===== src/rtl/alu_pkg.sv =====
// Shared ALU definitions: op-code constants, sequencer state encoding, request
// record and small op-classification helpers. Used by the ALU, the decoder and
// the ALU sequencer.
package alu_pkg;

  typedef logic [3:0] alu_op_t;

  localparam alu_op_t OpAnd     = 4'h0;
  localparam alu_op_t OpOra     = 4'h1;
  localparam alu_op_t OpEor     = 4'h2;
  localparam alu_op_t OpAdc     = 4'h3;
  localparam alu_op_t OpSbc     = 4'h4;
  localparam alu_op_t OpAsl     = 4'h5;
  localparam alu_op_t OpLsr     = 4'h6;
  localparam alu_op_t OpRol     = 4'h7;
  localparam alu_op_t OpRor     = 4'h8;
  localparam alu_op_t OpCmp     = 4'h9;
  localparam alu_op_t OpBit     = 4'hA;
  localparam alu_op_t OpInc     = 4'hB;
  localparam alu_op_t OpDec     = 4'hC;
  localparam alu_op_t OpBcd2Bin = 4'hD;
  localparam alu_op_t OpBin2Bcd = 4'hE;

  typedef enum logic [2:0] {
    StIdle,
    StLoad,
    StD2b,
    StCompute,
    StWaitPsr,
    StB2d,
    StWrite
  } seq_state_e;

  // Where a finished operation's result goes.
  typedef enum logic [1:0] {
    DstAcc,
    DstMem,
    DstFlags
  } res_dst_e;

  typedef struct packed {
    alu_op_t    op;
    logic [7:0] operand;
    logic [7:0] acc;
    logic       carry;
    logic       decimal;
  } alu_req_t;

  // 0x0D/0x0E are internal BCD conversion steps and 0x0F is unassigned; none of
  // them may be requested directly by the decoder.
  function automatic logic op_is_illegal(alu_op_t op);
    return op >= OpBcd2Bin;
  endfunction

  function automatic logic op_has_decimal_mode(alu_op_t op);
    return (op == OpAdc) || (op == OpSbc);
  endfunction

  function automatic res_dst_e op_dest(alu_op_t op);
    res_dst_e dst;
    case (op)
      OpAsl, OpLsr, OpRol, OpRor, OpInc, OpDec: dst = DstMem;
      OpCmp, OpBit:                             dst = DstFlags;
      default:                                  dst = DstAcc;
    endcase
    return dst;
  endfunction

endpackage


===== src/rtl/alu_sequencer.sv =====
// ALU sequencer: accepts one operation request from the decoder, walks the ALU
// through load / optional BCD->binary / compute / flag handshake / optional
// binary->BCD, and emits one result record to the register file / bus unit.
//
// Ports
//   fclk, resb                     clock, asynchronous active-high reset
//   req_*                          valid/ready request from the decoder
//   alu_db_in .. alu_operation_select   drive into the ALU
//   alu_db_out, alu_accumulator_out,
//   alu_psr_update_request, alu_nvzc    results from the ALU
//   alu_ack_update_request          one-cycle acknowledge of a flag update
//   res_*                           result record, res_valid marks the single
//                                   cycle in which it is meaningful
module alu_sequencer
  import alu_pkg::*;
#(
  parameter int unsigned WDOG_CYCLES = 8
) (
  input  logic       fclk,
  input  logic       resb,

  input  logic       req_valid,
  output logic       req_ready,
  input  logic [3:0] req_op,
  input  logic [7:0] req_operand,
  input  logic [7:0] req_acc,
  input  logic       req_carry,
  input  logic       req_decimal,

  output logic [7:0] alu_db_in,
  output logic [7:0] alu_acc_in,
  output logic       alu_carry,
  output logic       alu_decimal,
  output logic       alu_instruction_decode_in,
  output logic       alu_acc_to_alu_xfer,
  output logic       alu_compute_step,
  output logic [3:0] alu_operation_select,

  input  logic [7:0] alu_db_out,
  input  logic [7:0] alu_accumulator_out,
  input  logic       alu_psr_update_request,
  input  logic [3:0] alu_nvzc,
  output logic       alu_ack_update_request,

  output logic       res_valid,
  output logic [7:0] res_data,
  output logic       res_to_mem,
  output logic [3:0] res_nvzc,
  output logic       res_flags_we,
  output logic       res_err
);

  localparam int unsigned WdogW = $clog2(WDOG_CYCLES + 1);
  localparam logic [WdogW-1:0] WdogLast = WdogW'(WDOG_CYCLES - 1);

  seq_state_e       state_q, state_d;
  alu_req_t         req_q;
  logic             dec_path_q;  // decimal ADC/SBC: wrap COMPUTE in BCD conversions
  logic             err_q;
  logic             flags_q;     // flags latched from the ALU for this operation
  logic [3:0]       nvzc_q;
  logic [WdogW-1:0] wdog_q;

  logic     accept;
  logic     psr_take;
  logic     wdog_expire;
  res_dst_e dst;

  assign accept = req_valid && req_ready;
  assign dst    = op_dest(req_q.op);

  // Next-state and strobe decode.
  always_comb begin
    state_d                   = state_q;
    req_ready                 = 1'b0;
    alu_instruction_decode_in = 1'b0;
    alu_acc_to_alu_xfer       = 1'b0;
    alu_compute_step          = 1'b0;
    alu_operation_select      = 4'h0;
    alu_ack_update_request    = 1'b0;
    res_valid                 = 1'b0;
    psr_take                  = 1'b0;
    wdog_expire               = 1'b0;

    unique case (state_q)
      StIdle: begin
        req_ready = 1'b1;
        if (req_valid) begin
          state_d = StLoad;
        end
      end
      StLoad: begin
        // Illegal ops spend this cycle here with the ALU left untouched.
        if (err_q) begin
          state_d = StWrite;
        end else begin
          alu_instruction_decode_in = 1'b1;
          alu_acc_to_alu_xfer       = 1'b1;
          state_d                   = dec_path_q ? StD2b : StCompute;
        end
      end
      StD2b: begin
        alu_operation_select = OpBcd2Bin;
        alu_compute_step     = 1'b1;
        state_d              = StCompute;
      end
      StCompute: begin
        alu_operation_select = req_q.op;
        alu_compute_step     = 1'b1;
        state_d              = StWaitPsr;
      end
      StWaitPsr: begin
        if (alu_psr_update_request) begin
          psr_take               = 1'b1;
          alu_ack_update_request = 1'b1;
          state_d                = dec_path_q ? StB2d : StWrite;
        end else if (wdog_q == WdogLast) begin
          wdog_expire = 1'b1;
          state_d     = StWrite;
        end
      end
      StB2d: begin
        alu_operation_select = OpBin2Bcd;
        alu_compute_step     = 1'b1;
        state_d              = StWrite;
      end
      StWrite: begin
        res_valid = 1'b1;
        state_d   = StIdle;
      end
      default: begin
        state_d = StIdle;
      end
    endcase
  end

  always_ff @(posedge fclk or posedge resb) begin
    if (resb) begin
      state_q    <= StIdle;
      req_q      <= '0;
      dec_path_q <= 1'b0;
      err_q      <= 1'b0;
      flags_q    <= 1'b0;
      nvzc_q     <= 4'h0;
      wdog_q     <= '0;
    end else begin
      state_q <= state_d;

      if (accept) begin
        req_q      <= '{op: req_op, operand: req_operand, acc: req_acc,
                        carry: req_carry, decimal: req_decimal};
        dec_path_q <= req_decimal && op_has_decimal_mode(req_op);
        err_q      <= op_is_illegal(req_op);
        flags_q    <= 1'b0;
      end

      if (wdog_expire) begin
        err_q <= 1'b1;
      end

      if (psr_take) begin
        nvzc_q  <= alu_nvzc;
        flags_q <= 1'b1;
      end

      // Held at zero outside WAIT_PSR so every entry starts a fresh count.
      if (state_q != StWaitPsr) begin
        wdog_q <= '0;
      end else if (!alu_psr_update_request) begin
        wdog_q <= wdog_q + 1'b1;
      end
    end
  end

  // Captured operands are driven continuously; the ALU only samples them on
  // its load strobes, and they stay stable from LOAD through WRITE.
  assign alu_db_in   = req_q.operand;
  assign alu_acc_in  = req_q.acc;
  assign alu_carry   = req_q.carry;
  assign alu_decimal = req_q.decimal;

  assign res_nvzc = nvzc_q;

  // Result record is zero outside the WRITE cycle.
  always_comb begin
    res_data     = 8'h00;
    res_to_mem   = 1'b0;
    res_flags_we = 1'b0;
    res_err      = 1'b0;
    if (state_q == StWrite) begin
      res_err      = err_q;
      res_flags_we = flags_q && !err_q;
      case (dst)
        DstMem: begin
          res_to_mem = 1'b1;
          res_data   = alu_db_out;
        end
        DstFlags: res_data = req_q.acc;
        default:  res_data = alu_accumulator_out;
      endcase
    end
  end

endmodule


===== config.mk =====
export PLATFORM = asap7
export DESIGN_NAME = alu_sequencer
export DESIGN_NICKNAME = d
export VERILOG_FILES = /design/src/rtl/alu_pkg.sv /design/src/rtl/alu_sequencer.sv
export SDC_FILE = /design/constraint.sdc
export NUM_CORES = 1
export LEC_CHECK = 0
export BUFFER_PORTS_ARGS = -buffer_cell BUFx3_ASAP7_75t_R
export CAP_MARGIN = 5
export CORE_MARGIN = 2
export CORE_UTILIZATION = 51
export CORNER = WC
export DETAILED_ROUTE_END_ITERATION = 10
export PLACE_DENSITY = 0.82
export SKIP_CTS_REPAIR_TIMING = 1
export SLEW_MARGIN = 30
export SYNTH_ARGS = -nofsm -noshare
export SYNTH_HDL_FRONTEND = slang
export SYNTH_SLANG_ARGS = --single-unit

===== constraint.sdc =====
# times in ps, capacitances in fF
create_clock -name fclk -period 465 [get_ports fclk]
set_input_delay 93 -clock fclk [delete_from_list [all_inputs] [get_ports fclk]]
set_output_delay 93 -clock fclk [all_outputs]
set_load 10 [all_outputs]

==> flow_summary.yaml, run 1 <==
global_routing:
  gr-usage-m2_pct: 12.2
  grt_pass1_wl_um: 1200
  grt_util_m4_pct: 3.59
  grt_pass1_vias: 2499
  grt_max_degree: 37
  busiest_layer: "M3"
  use_m3_pct: 13.4
  grt_use_total_pct: 6.63
  grt-ovfl-total: 0
critical_path:
  ff2ff_setup_slack_ps: 36
  r2r_cells: 5
  crit_path_start_kind: "flip-flop"
  end_kind: "output pin"
  r2r_start: "state_q[0]$_DFFE_PP0P_"
  worstReg2RegEnd: "err_q$_DFFE_PP0P_"
  cp.arrival_ps: 447
  worstPathMaxFanout: 8
  critPathKind: "reg -> out"
  crit_required_ps: 372
synthesis:
  ys_ff_latch: 36
  netlist_area_um2: 31.9
  seq_area_frac_synth_pct: 42.8
  synth_simple_gate_area_share_pct: 15.7
  synth_xor_area_share_pct: 2.01
  synth_fa_ha_area_share_pct: 0
  yosys_warnings: 1
  synth_compound_area_share_pct: 24.5
  syn_avg_cell_area_um2: 0.130
  syn_inst: 245
  synth_cell_types: 30
  synth_comb_area_leader: "compound AO/OA/AOI/OAI gates"
  synth.largest_area_cell: "DFFASRHQNx1"
  synth.area.top_cells: "DFFASRHQNx1, OA21x2, AO21x1"
  synth_top_area_share_pct: 42.8
clock_tree:
  cts_sinks: 36
  clk_latency_ps: 79
  clock_path_buffers: 2
  root_buffer: "BUFx2"
  cts.reportedPaths.clkPinSlew_ps: 51
  htreeDepth: 2
  cts_made_buffers: 5
  cts_tree: "done"
floorplan:
  core_um2: 59.2
  rows: 28
  fp.dieW_um: 11.9
  start_util_pct: 53.8
  die_y_um: 11.9
  num_io_pins: 89
  die_area_um2: 142
timing:
  max_clock_freq_mhz: 1850
  timing.hold.ws_ps: 37.2
  setup_viol: 21
  final_hold_viol_count: 0
  finClkSkew_ps: 7.87
  finalMaxSlewViolations: 0
  setup_ws_ps: -74.7
  maxSlewHeadroom_pct: 48.5
  period_share_pct: 116
  grt_setup_unrepaired: "true"
  min_period_ps: 540
  worst_pin_slew_ps: 165
layout:
  syn_to_final_growth_pct: 37.4
  drive_gt1_share_pct: 49.2
  n_fill_cell: 326
  finalNetCount: 410
  multi_input_area_um2: 13.7
  seqCellArea_um2: 13.6
  antenna_cells: 0
  postLayoutCellArea_um2: 43.8
min_path:
  hold_depth: 2
  holdCritPathClass: "in -> reg"
  hold_start: "req_acc[5]"
  holdPathEnd: "alu_acc_in[5]$_DFFE_PP0P_"
pwr:
  p_leak_uw: 0.533
  seqPwrFrac_pct: 21.9
  vdd_ir_drop_max_v: 0.00288
  combPwrFrac_pct: 71.5
  clkPwrFrac_pct: 6.6
  p_switching_uw: 299
  p_per_area_nw_per_um2: 13900
  p_int_uw: 309
  p_sw_share_pct: 49.1
flow_run:
  drv_cap: 0
placed_design:
  dp_slack_ps: -5.25
  io_buffers: 88
  dpl.hpwl_um: 638
  place.gp.congestion: 0.571
  place_area_um2: 41.3
status:
  failed_checks: "negative setup slack"
  status: "finished with violations"
route:
  dr.pass1.iters: 4
  vias_per_cell: 6.10
  wl_per_cell_um: 1.87
  vias: 2560
  wirelength_um: 786
  ant_nets: 0
  drt_iter0_markers: 85
  drcViolationCount: 0
-- logic make-up (layout without fill, tap and decap cells) --
kind of cell	count (synthesis)	after routing
buffers and inverters	73	157
flip-flops	36	36
AND/OR/NAND/NOR	56	56
AO/OA/AOI/OAI	75	75
other	1	36
XOR/XNOR	4	4
-- cell usage in the layout, fill, tap and decap left out, types with 5 or more instances in the layout --
cell type and instances:
BUFx3 74, INVx1 36, DFFASRHQNx1 36, TIEHIx1 36, OA21x2 30, AO21x1 27
BUFx2 23, BUFx6f 17, AND3x1 13, NAND2x1 10, AND2x2 6, OR2x2 6
NOR2x1 5, OR3x1 5, AO221x2 5
-- layer usage --
layer / wire, µm / share of wire [%]
M3: 372 / 47
M5: 71 / 9.0
M2: 235 / 30
M7: 0 / 0
M6: 0 / 0
M4: 107 / 14
-- critical path, stage by stage, from the launching register on --
cell         delay [ps]
DFFASRHQNx1         128
INVx8                18
OR3x2                58
INVx3                19
BUFx6f               29
AND3x1               36
AO221x2              42
BUFx6f               35
-- stage by stage --
step                      total power (µW)  std cells  TNS, ps  utilization, %
final                                  609        420     -830            74.0
after floorplan                        481        280    -29.8               -
after detailed placement               544        408    -7.00            69.7
after global routing                   628        420    -1093            74.0
after global placement                 540        408    -2.48            69.7
after CTS                              582        415    -1106            70.8
-- worst max-delay path by stage --
stage / start / end / slack (ps)
2_1_floorplan: state_q[0]$_DFFE_PP0P_ / res_data[0] / -8
4_1_cts: state_q[0]$_DFFE_PP0P_ / res_data[0] / -100
6_report: state_q[0]$_DFFE_PP0P_ / res_data[1] / -75
3_3_place_gp: state_q[0]$_DFFE_PP0P_ / res_data[0] / -2
3_5_place_dp: state_q[0]$_DFFE_PP0P_ / res_data[0] / -5
5_1_grt: state_q[0]$_DFFE_PP0P_ / res_data[1] / -89
-- area by class of cell --
cell class	instances	area share [%]
multi-input combinational	135	31.4
clock buffer	7	1.47
inverter	39	4.26
timing repair buffer	111	24.4
sequential	36	31.2
tie	36	3.60
tap	56	3.73
-- cell usage after synthesis --
cell type / count
AND2x2: 6
AND3x1: 16
AND4x1: 4
AO21x1: 27
AO221x1: 8
AO22x1: 1
AO32x1: 4
AOI21x1: 2
BUFx12f: 1
BUFx2: 23
BUFx3: 8
BUFx4f: 1
BUFx6f: 1
DFFASRHQNx1: 36
INVx1: 37
INVx3: 1
INVx8: 1
NAND2x1: 10
NOR2x1: 6
OA211x2: 1
OA21x2: 30
OAI21x1: 1
OAI22x1: 1
OR2x2: 6
OR3x1: 5
OR3x2: 1
OR4x1: 2
TIEHIx1: 1
XNOR2x2: 2
XOR2x2: 2
-- registers in the layout (all words and copies together), names as in the netlist --
name,cells
alu_acc_in,8
alu_db_in,8
req_q,4
res_nvzc,4
wdog_q,4
state_q,3
alu_carry,1
alu_decimal,1
dec_path_q,1
err_q,1
flags_q,1
-- power by group through the flow --
stage | Combinational, µW | Sequential, µW | Clock [µW]
after floorplan | 348 | 133 | 0
after global placement | 405 | 135 | 0
after detailed placement | 408 | 136 | 0
after CTS | 408 | 134 | 40.0
after global routing | 450 | 135 | 42.3
final | 435 | 133 | 40.3
No activity file was read; power rests on OpenSTA's default activity.
==> run 2: changes to the inputs <==
--- a/config.mk
+++ b/config.mk
@@ -6,13 +6,12 @@
 export NUM_CORES = 1
 export LEC_CHECK = 0
-export BUFFER_PORTS_ARGS = -buffer_cell BUFx3_ASAP7_75t_R
 export CAP_MARGIN = 5
 export CORE_MARGIN = 2
-export CORE_UTILIZATION = 51
+export CORE_UTILIZATION = 63
 export CORNER = WC
 export DETAILED_ROUTE_END_ITERATION = 10
-export PLACE_DENSITY = 0.82
+export DONT_BUFFER_PORTS = 1
+export PLACE_DENSITY = 0.81
 export SKIP_CTS_REPAIR_TIMING = 1
-export SLEW_MARGIN = 30
 export SYNTH_ARGS = -nofsm -noshare
 export SYNTH_HDL_FRONTEND = slang
==> constraint.sdc (replaced) <==
# times in ps, capacitances in fF
create_clock -name fclk -period 465 [get_ports fclk]
set_input_delay 93 -clock fclk [delete_from_list [all_inputs] [get_ports fclk]]
set_output_delay 93 -clock fclk [all_outputs]
set_load 0.5 [all_outputs]
==> flow_summary.yaml, run 2 (synthesis gave the netlist of run 1 again) <==
timing:
  setup_viol: 9
  finClkSkew_ps: 7.63
  maxSlewHeadroom_pct: 26.4
  setup_ws_ps: -31.3
  period_share_pct: 107
  setup_tns_ps: -237
  worst_pin_slew_ps: 235
  final_hold_viol_count: 0
  finalMaxSlewViolations: 0
  grt_setup_unrepaired: "true"
  timing.hold.ws_ps: 17.0
  max_clock_freq_mhz: 2010
  min_period_ps: 496
clock_tree:
  cts.reportedPaths.clkPinSlew_ps: 49
  cts_made_buffers: 5
  clock_path_buffers: 2
  clk_latency_ps: 76
  cts_sinks: 36
  cts_tree: "done"
  htreeDepth: 2
  root_buffer: "BUFx2"
placed_design:
  place_area_um2: 32.6
  place.gp.congestion: 0.541
  io_buffers: 0
  dpl.hpwl_um: 556
pwr:
  power_uw: 392
  p_leak_uw: 0.331
  p_switching_uw: 141
  clkPwrFrac_pct: 10.7
  vdd_ir_drop_max_v: 0.00270
  combPwrFrac_pct: 54.9
  p_per_area_nw_per_um2: 11200
  seqPwrFrac_pct: 34.4
  p_sw_share_pct: 35.9
  p_int_uw: 251
layout:
  n_fill_cell: 241
  final_cell_mix: "DFFASRHQNx1, TIEHIx1, INVx1, OA21x2, AO21x1"
  finalNetCount: 321
  postLayoutCellArea_um2: 34.9
  syn_to_final_growth_pct: 9.56
  drive_gt1_share_pct: 30.9
  antenna_cells: 0
floorplan:
  fp.dieW_um: 11.1
  rows: 25
  core_um2: 47.4
  start_util_pct: 67.3
  die_y_um: 11.1
  die_area_um2: 123
  num_io_pins: 89
route:
  vias_per_cell: 6.89
  dr.pass1.iters: 2
  wl_per_cell_um: 2.18
  vias: 2238
  drcViolationCount: 0
  drt_iter0_markers: 49
  ant_nets: 0
  wirelength_um: 709
global_routing:
  grt_pass1_vias: 2016
  grt_max_degree: 37
  grt_use_total_pct: 6.56
  grt_pass1_wl_um: 1040
  grt-ovfl-total: 0
flow_run:
  drv_cap: 0
critical_path:
  crit_required_ps: 372
  crit_path_start_kind: "flip-flop"
  worstPathMaxFanout: 6
  end_kind: "output pin"
  ff2ff_setup_slack_ps: 45
  critPathKind: "reg -> out"
  cp.arrival_ps: 403
status:
  failed_checks: "negative setup slack"
  status: "finished with violations"
min_path:
  holdCritPathClass: "in -> reg"
-- run 2: cell count changes in the layout (fill, tap and decap cells not counted), sizes merged --
cell / delta
BUF: -89
-- run 2: layout make-up --
cell class | instances | area, µm² | share of cell area, %
tie | 36 | 1.57 | 4.51
timing repair buffer | 22 | 1.97 | 5.64
inverter | 39 | 1.87 | 5.34
sequential | 36 | 13.6 | 39.1
multi-input combinational | 135 | 13.7 | 39.2
tap | 50 | 1.46 | 4.18
clock buffer | 7 | 0.714 | 2.05
-- run 2: power groups by stage --
stage          logic [µW]  clock network (µW)  registers (µW)
4_1_cts               190                42.1             135
2_1_floorplan         199                   0             133
6_report              215                41.9             135
3_3_place_gp          187                   0             136
5_1_grt               228                44.8             136
3_5_place_dp          190                   0             137
-- run 2: through the flow --
step	instances	util, %	setup WS [ps]
floorplan	280	-	25.8
global placement	304	68.9	33.4
detailed placement	304	68.9	30.1
CTS	311	70.4	-64.0
global route	325	73.7	-49.9
finish	325	73.7	-31.3
-- run 2: worst paths after layout --
path	from	endpoint	cells after the start
setup / recovery	state_q[0]$_DFFE_PP0P_	res_data[0]	6
hold / removal	req_acc[6]	alu_acc_in[6]$_DFFE_PP0P_	1
setup reg to reg	state_q[0]$_DFFE_PP0P_	alu_acc_in[5]$_DFFE_PP0P_	5
hold reg to reg	res_nvzc[0]$_DFFE_PP0P_	res_nvzc[0]$_DFFE_PP0P_	2
max in group asynchronous	resb	alu_db_in[7]$_DFFE_PP0P_	1
min in group asynchronous	resb	alu_db_in[6]$_DFFE_PP0P_	1
-- run 2: critical path, stage by stage (launching register included) --
cell and delay (ps):
DFFASRHQNx1 128, INVx8 20, OR3x2 59, INVx3 23, BUFx6f 31, AND3x1 35, AO221x1 31
-- run 2: per-layer routing --
metal | vias up | global-route usage [%] | routed length (µm)
M7 | - | 0 | 0
M6 | 0 | 0 | 0
M5 | 2 | 2.73 | 50
M4 | 37 | 5.61 | 128
M3 | 206 | 11.2 | 292
M2 | 1174 | 13.0 | 238
M1 | 819 | - | -
==> run 3: changes to the inputs <==
CELL_PAD_IN_SITES_DETAIL_PLACEMENT = 0   (was not set)
CELL_PAD_IN_SITES_GLOBAL_PLACEMENT = 1   (was not set)
CORE_UTILIZATION = 48   (was 63)
MAX_ROUTING_LAYER = M5   (was not set)
PLACE_DENSITY = not set   (was 0.81)
PLACE_DENSITY_LB_ADDON = 0.1   (was not set)
==> flow_summary.yaml, run 3 (synthesis gave the netlist of run 1 again) <==
status:
  status: "finished with violations"
  failed_checks: "negative setup slack"
timing:
  grt_setup_unrepaired: "true"
  setup_viol: 11
  final_hold_viol_count: 0
  min_period_ps: 516
  maxSlewHeadroom_pct: 24.1
  period_share_pct: 111
  finalMaxSlewViolations: 0
  setup_tns_ps: -432
  setup_ws_ps: -50.6
  timing.hold.ws_ps: 15.0
  max_clock_freq_mhz: 1940
  worst_pin_slew_ps: 243
  finClkSkew_ps: 7.92
placed_design:
  dpl.cell_count: 314
  dpl.hpwl_um: 595
  io_buffers: 0
  place_area_um2: 33.0
  place.gp.congestion: 0.577
floorplan:
  fp.dieW_um: 12.1
  num_io_pins: 89
  start_util_pct: 50.6
  rows: 29
  core_um2: 63.0
  die_y_um: 12.1
  die_area_um2: 148
layout:
  antenna_cells: 0
  stdcell_count: 329
  seqCellArea_um2: 13.6
  syn_to_final_growth_pct: 8.65
  finalNetCount: 317
  n_fill_cell: 385
  postLayoutCellArea_um2: 34.6
  final_cell_mix: "DFFASRHQNx1, TIEHIx1, INVx1, OA21x2, AO21x1"
  multi_input_area_um2: 13.6
  drive_gt1_share_pct: 29.5
clock_tree:
  cts.reportedPaths.clkPinSlew_ps: 51
  clock_path_buffers: 2
  cts_tree: "done"
  clk_latency_ps: 77
  htreeDepth: 2
  cts_sinks: 36
  root_buffer: "BUFx2"
  cts_made_buffers: 5
critical_path:
  critPathKind: "reg -> out"
  crit_required_ps: 372
  worstPathMaxFanout: 6
  path_cells: "INVx8, OR3x2, INVx3, BUFx6f, AND4x1, AO221x1"
  ff2ff_setup_slack_ps: 71
  worst_path_max_delay_cell: "DFFASRHQNx1"
  cp.arrival_ps: 423
  r2r_cells: 5
  cpLargestDelayFamily: "flip-flops"
  end_kind: "output pin"
  r2r_start: "state_q[0]$_DFFE_PP0P_"
  crit_path_start_kind: "flip-flop"
  crit_buf_inv: 3
  worstReg2RegEnd: "res_nvzc[2]$_DFFE_PP0P_"
  cpPeakStageDelay_ps: 132
  startpoint: "state_q[0]$_DFFE_PP0P_"
global_routing:
  grt_pass1_vias: 1962
  grt_pass1_wl_um: 1120
  grt-ovfl-total: 0
  grt_max_degree: 37
  grt_use_total_pct: 7.86
route:
  wl_per_cell_um: 2.34
  ant_nets: 0
  drt_iter0_markers: 111
  drcViolationCount: 0
  vias_per_cell: 6.66
  wirelength_um: 770
  vias: 2191
  dr.pass1.iters: 4
min_path:
  hold_depth: 1
  hold_start: "req_carry"
  holdCritPathClass: "in -> reg"
  holdPathEnd: "alu_carry$_DFFE_PP0P_"
pwr:
  p_leak_uw: 0.321
  p_per_area_nw_per_um2: 10900
  vdd_ir_drop_max_v: 0.00234
flow_run:
  drv_cap: 0
run 3: per-layer routing:
| metal | track usage, % | part of all wire [%] | wire (µm) |
|---|---|---|---|
| M7 | - | 0 | 0 |
| M5 | 2.93 | 8.2 | 63 |
| M2 | 12.8 | 37 | 287 |
| M6 | - | 0 | 0 |
| M3 | 10.4 | 42 | 321 |
| M4 | 3.76 | 13 | 97 |
run 3: how the worst max path moves through the flow:
stage / endpoint / slack, ps / cells after the start
3_5_place_dp: res_data[3] / 23 / 5
5_1_grt: res_data[1] / -69 / 6
6_report: res_data[1] / -51 / 6
4_1_cts: res_data[3] / -75 / 5
3_3_place_gp: res_data[4] / 27 / 5
2_1_floorplan: res_data[5] / 26 / 8
run 3: power by group:
part / switching (µW) / internal, µW / total [µW]
Sequential: 17.2 / 117 / 135
Clock: 22.5 / 19.9 / 42.4
Combinational: 98.2 / 104 / 202
Total: 138 / 241 / 379
run 3: through the flow:
stage                     setup slack, ps  total power (µW)  utilization [%]
after global placement               27.4               328             52.3
after global routing                -68.9               398             55.0
after CTS                           -74.9               371             53.4
final                               -50.6               379             55.0
after detailed placement             23.2               330             52.3
after floorplan                      25.8               332                -
run 3: cell type report:
| class | count | area share (%) |
|---|---|---|
| Multi-Input combinational cell | 135 | 39.4 |
| Tap cell | 58 | 4.88 |
| Sequential cell | 36 | 39.4 |
| Inverter | 39 | 5.39 |
| Clock buffer | 7 | 2.06 |
| Tie cell | 36 | 4.55 |
| Timing Repair Buffer | 18 | 4.34 |
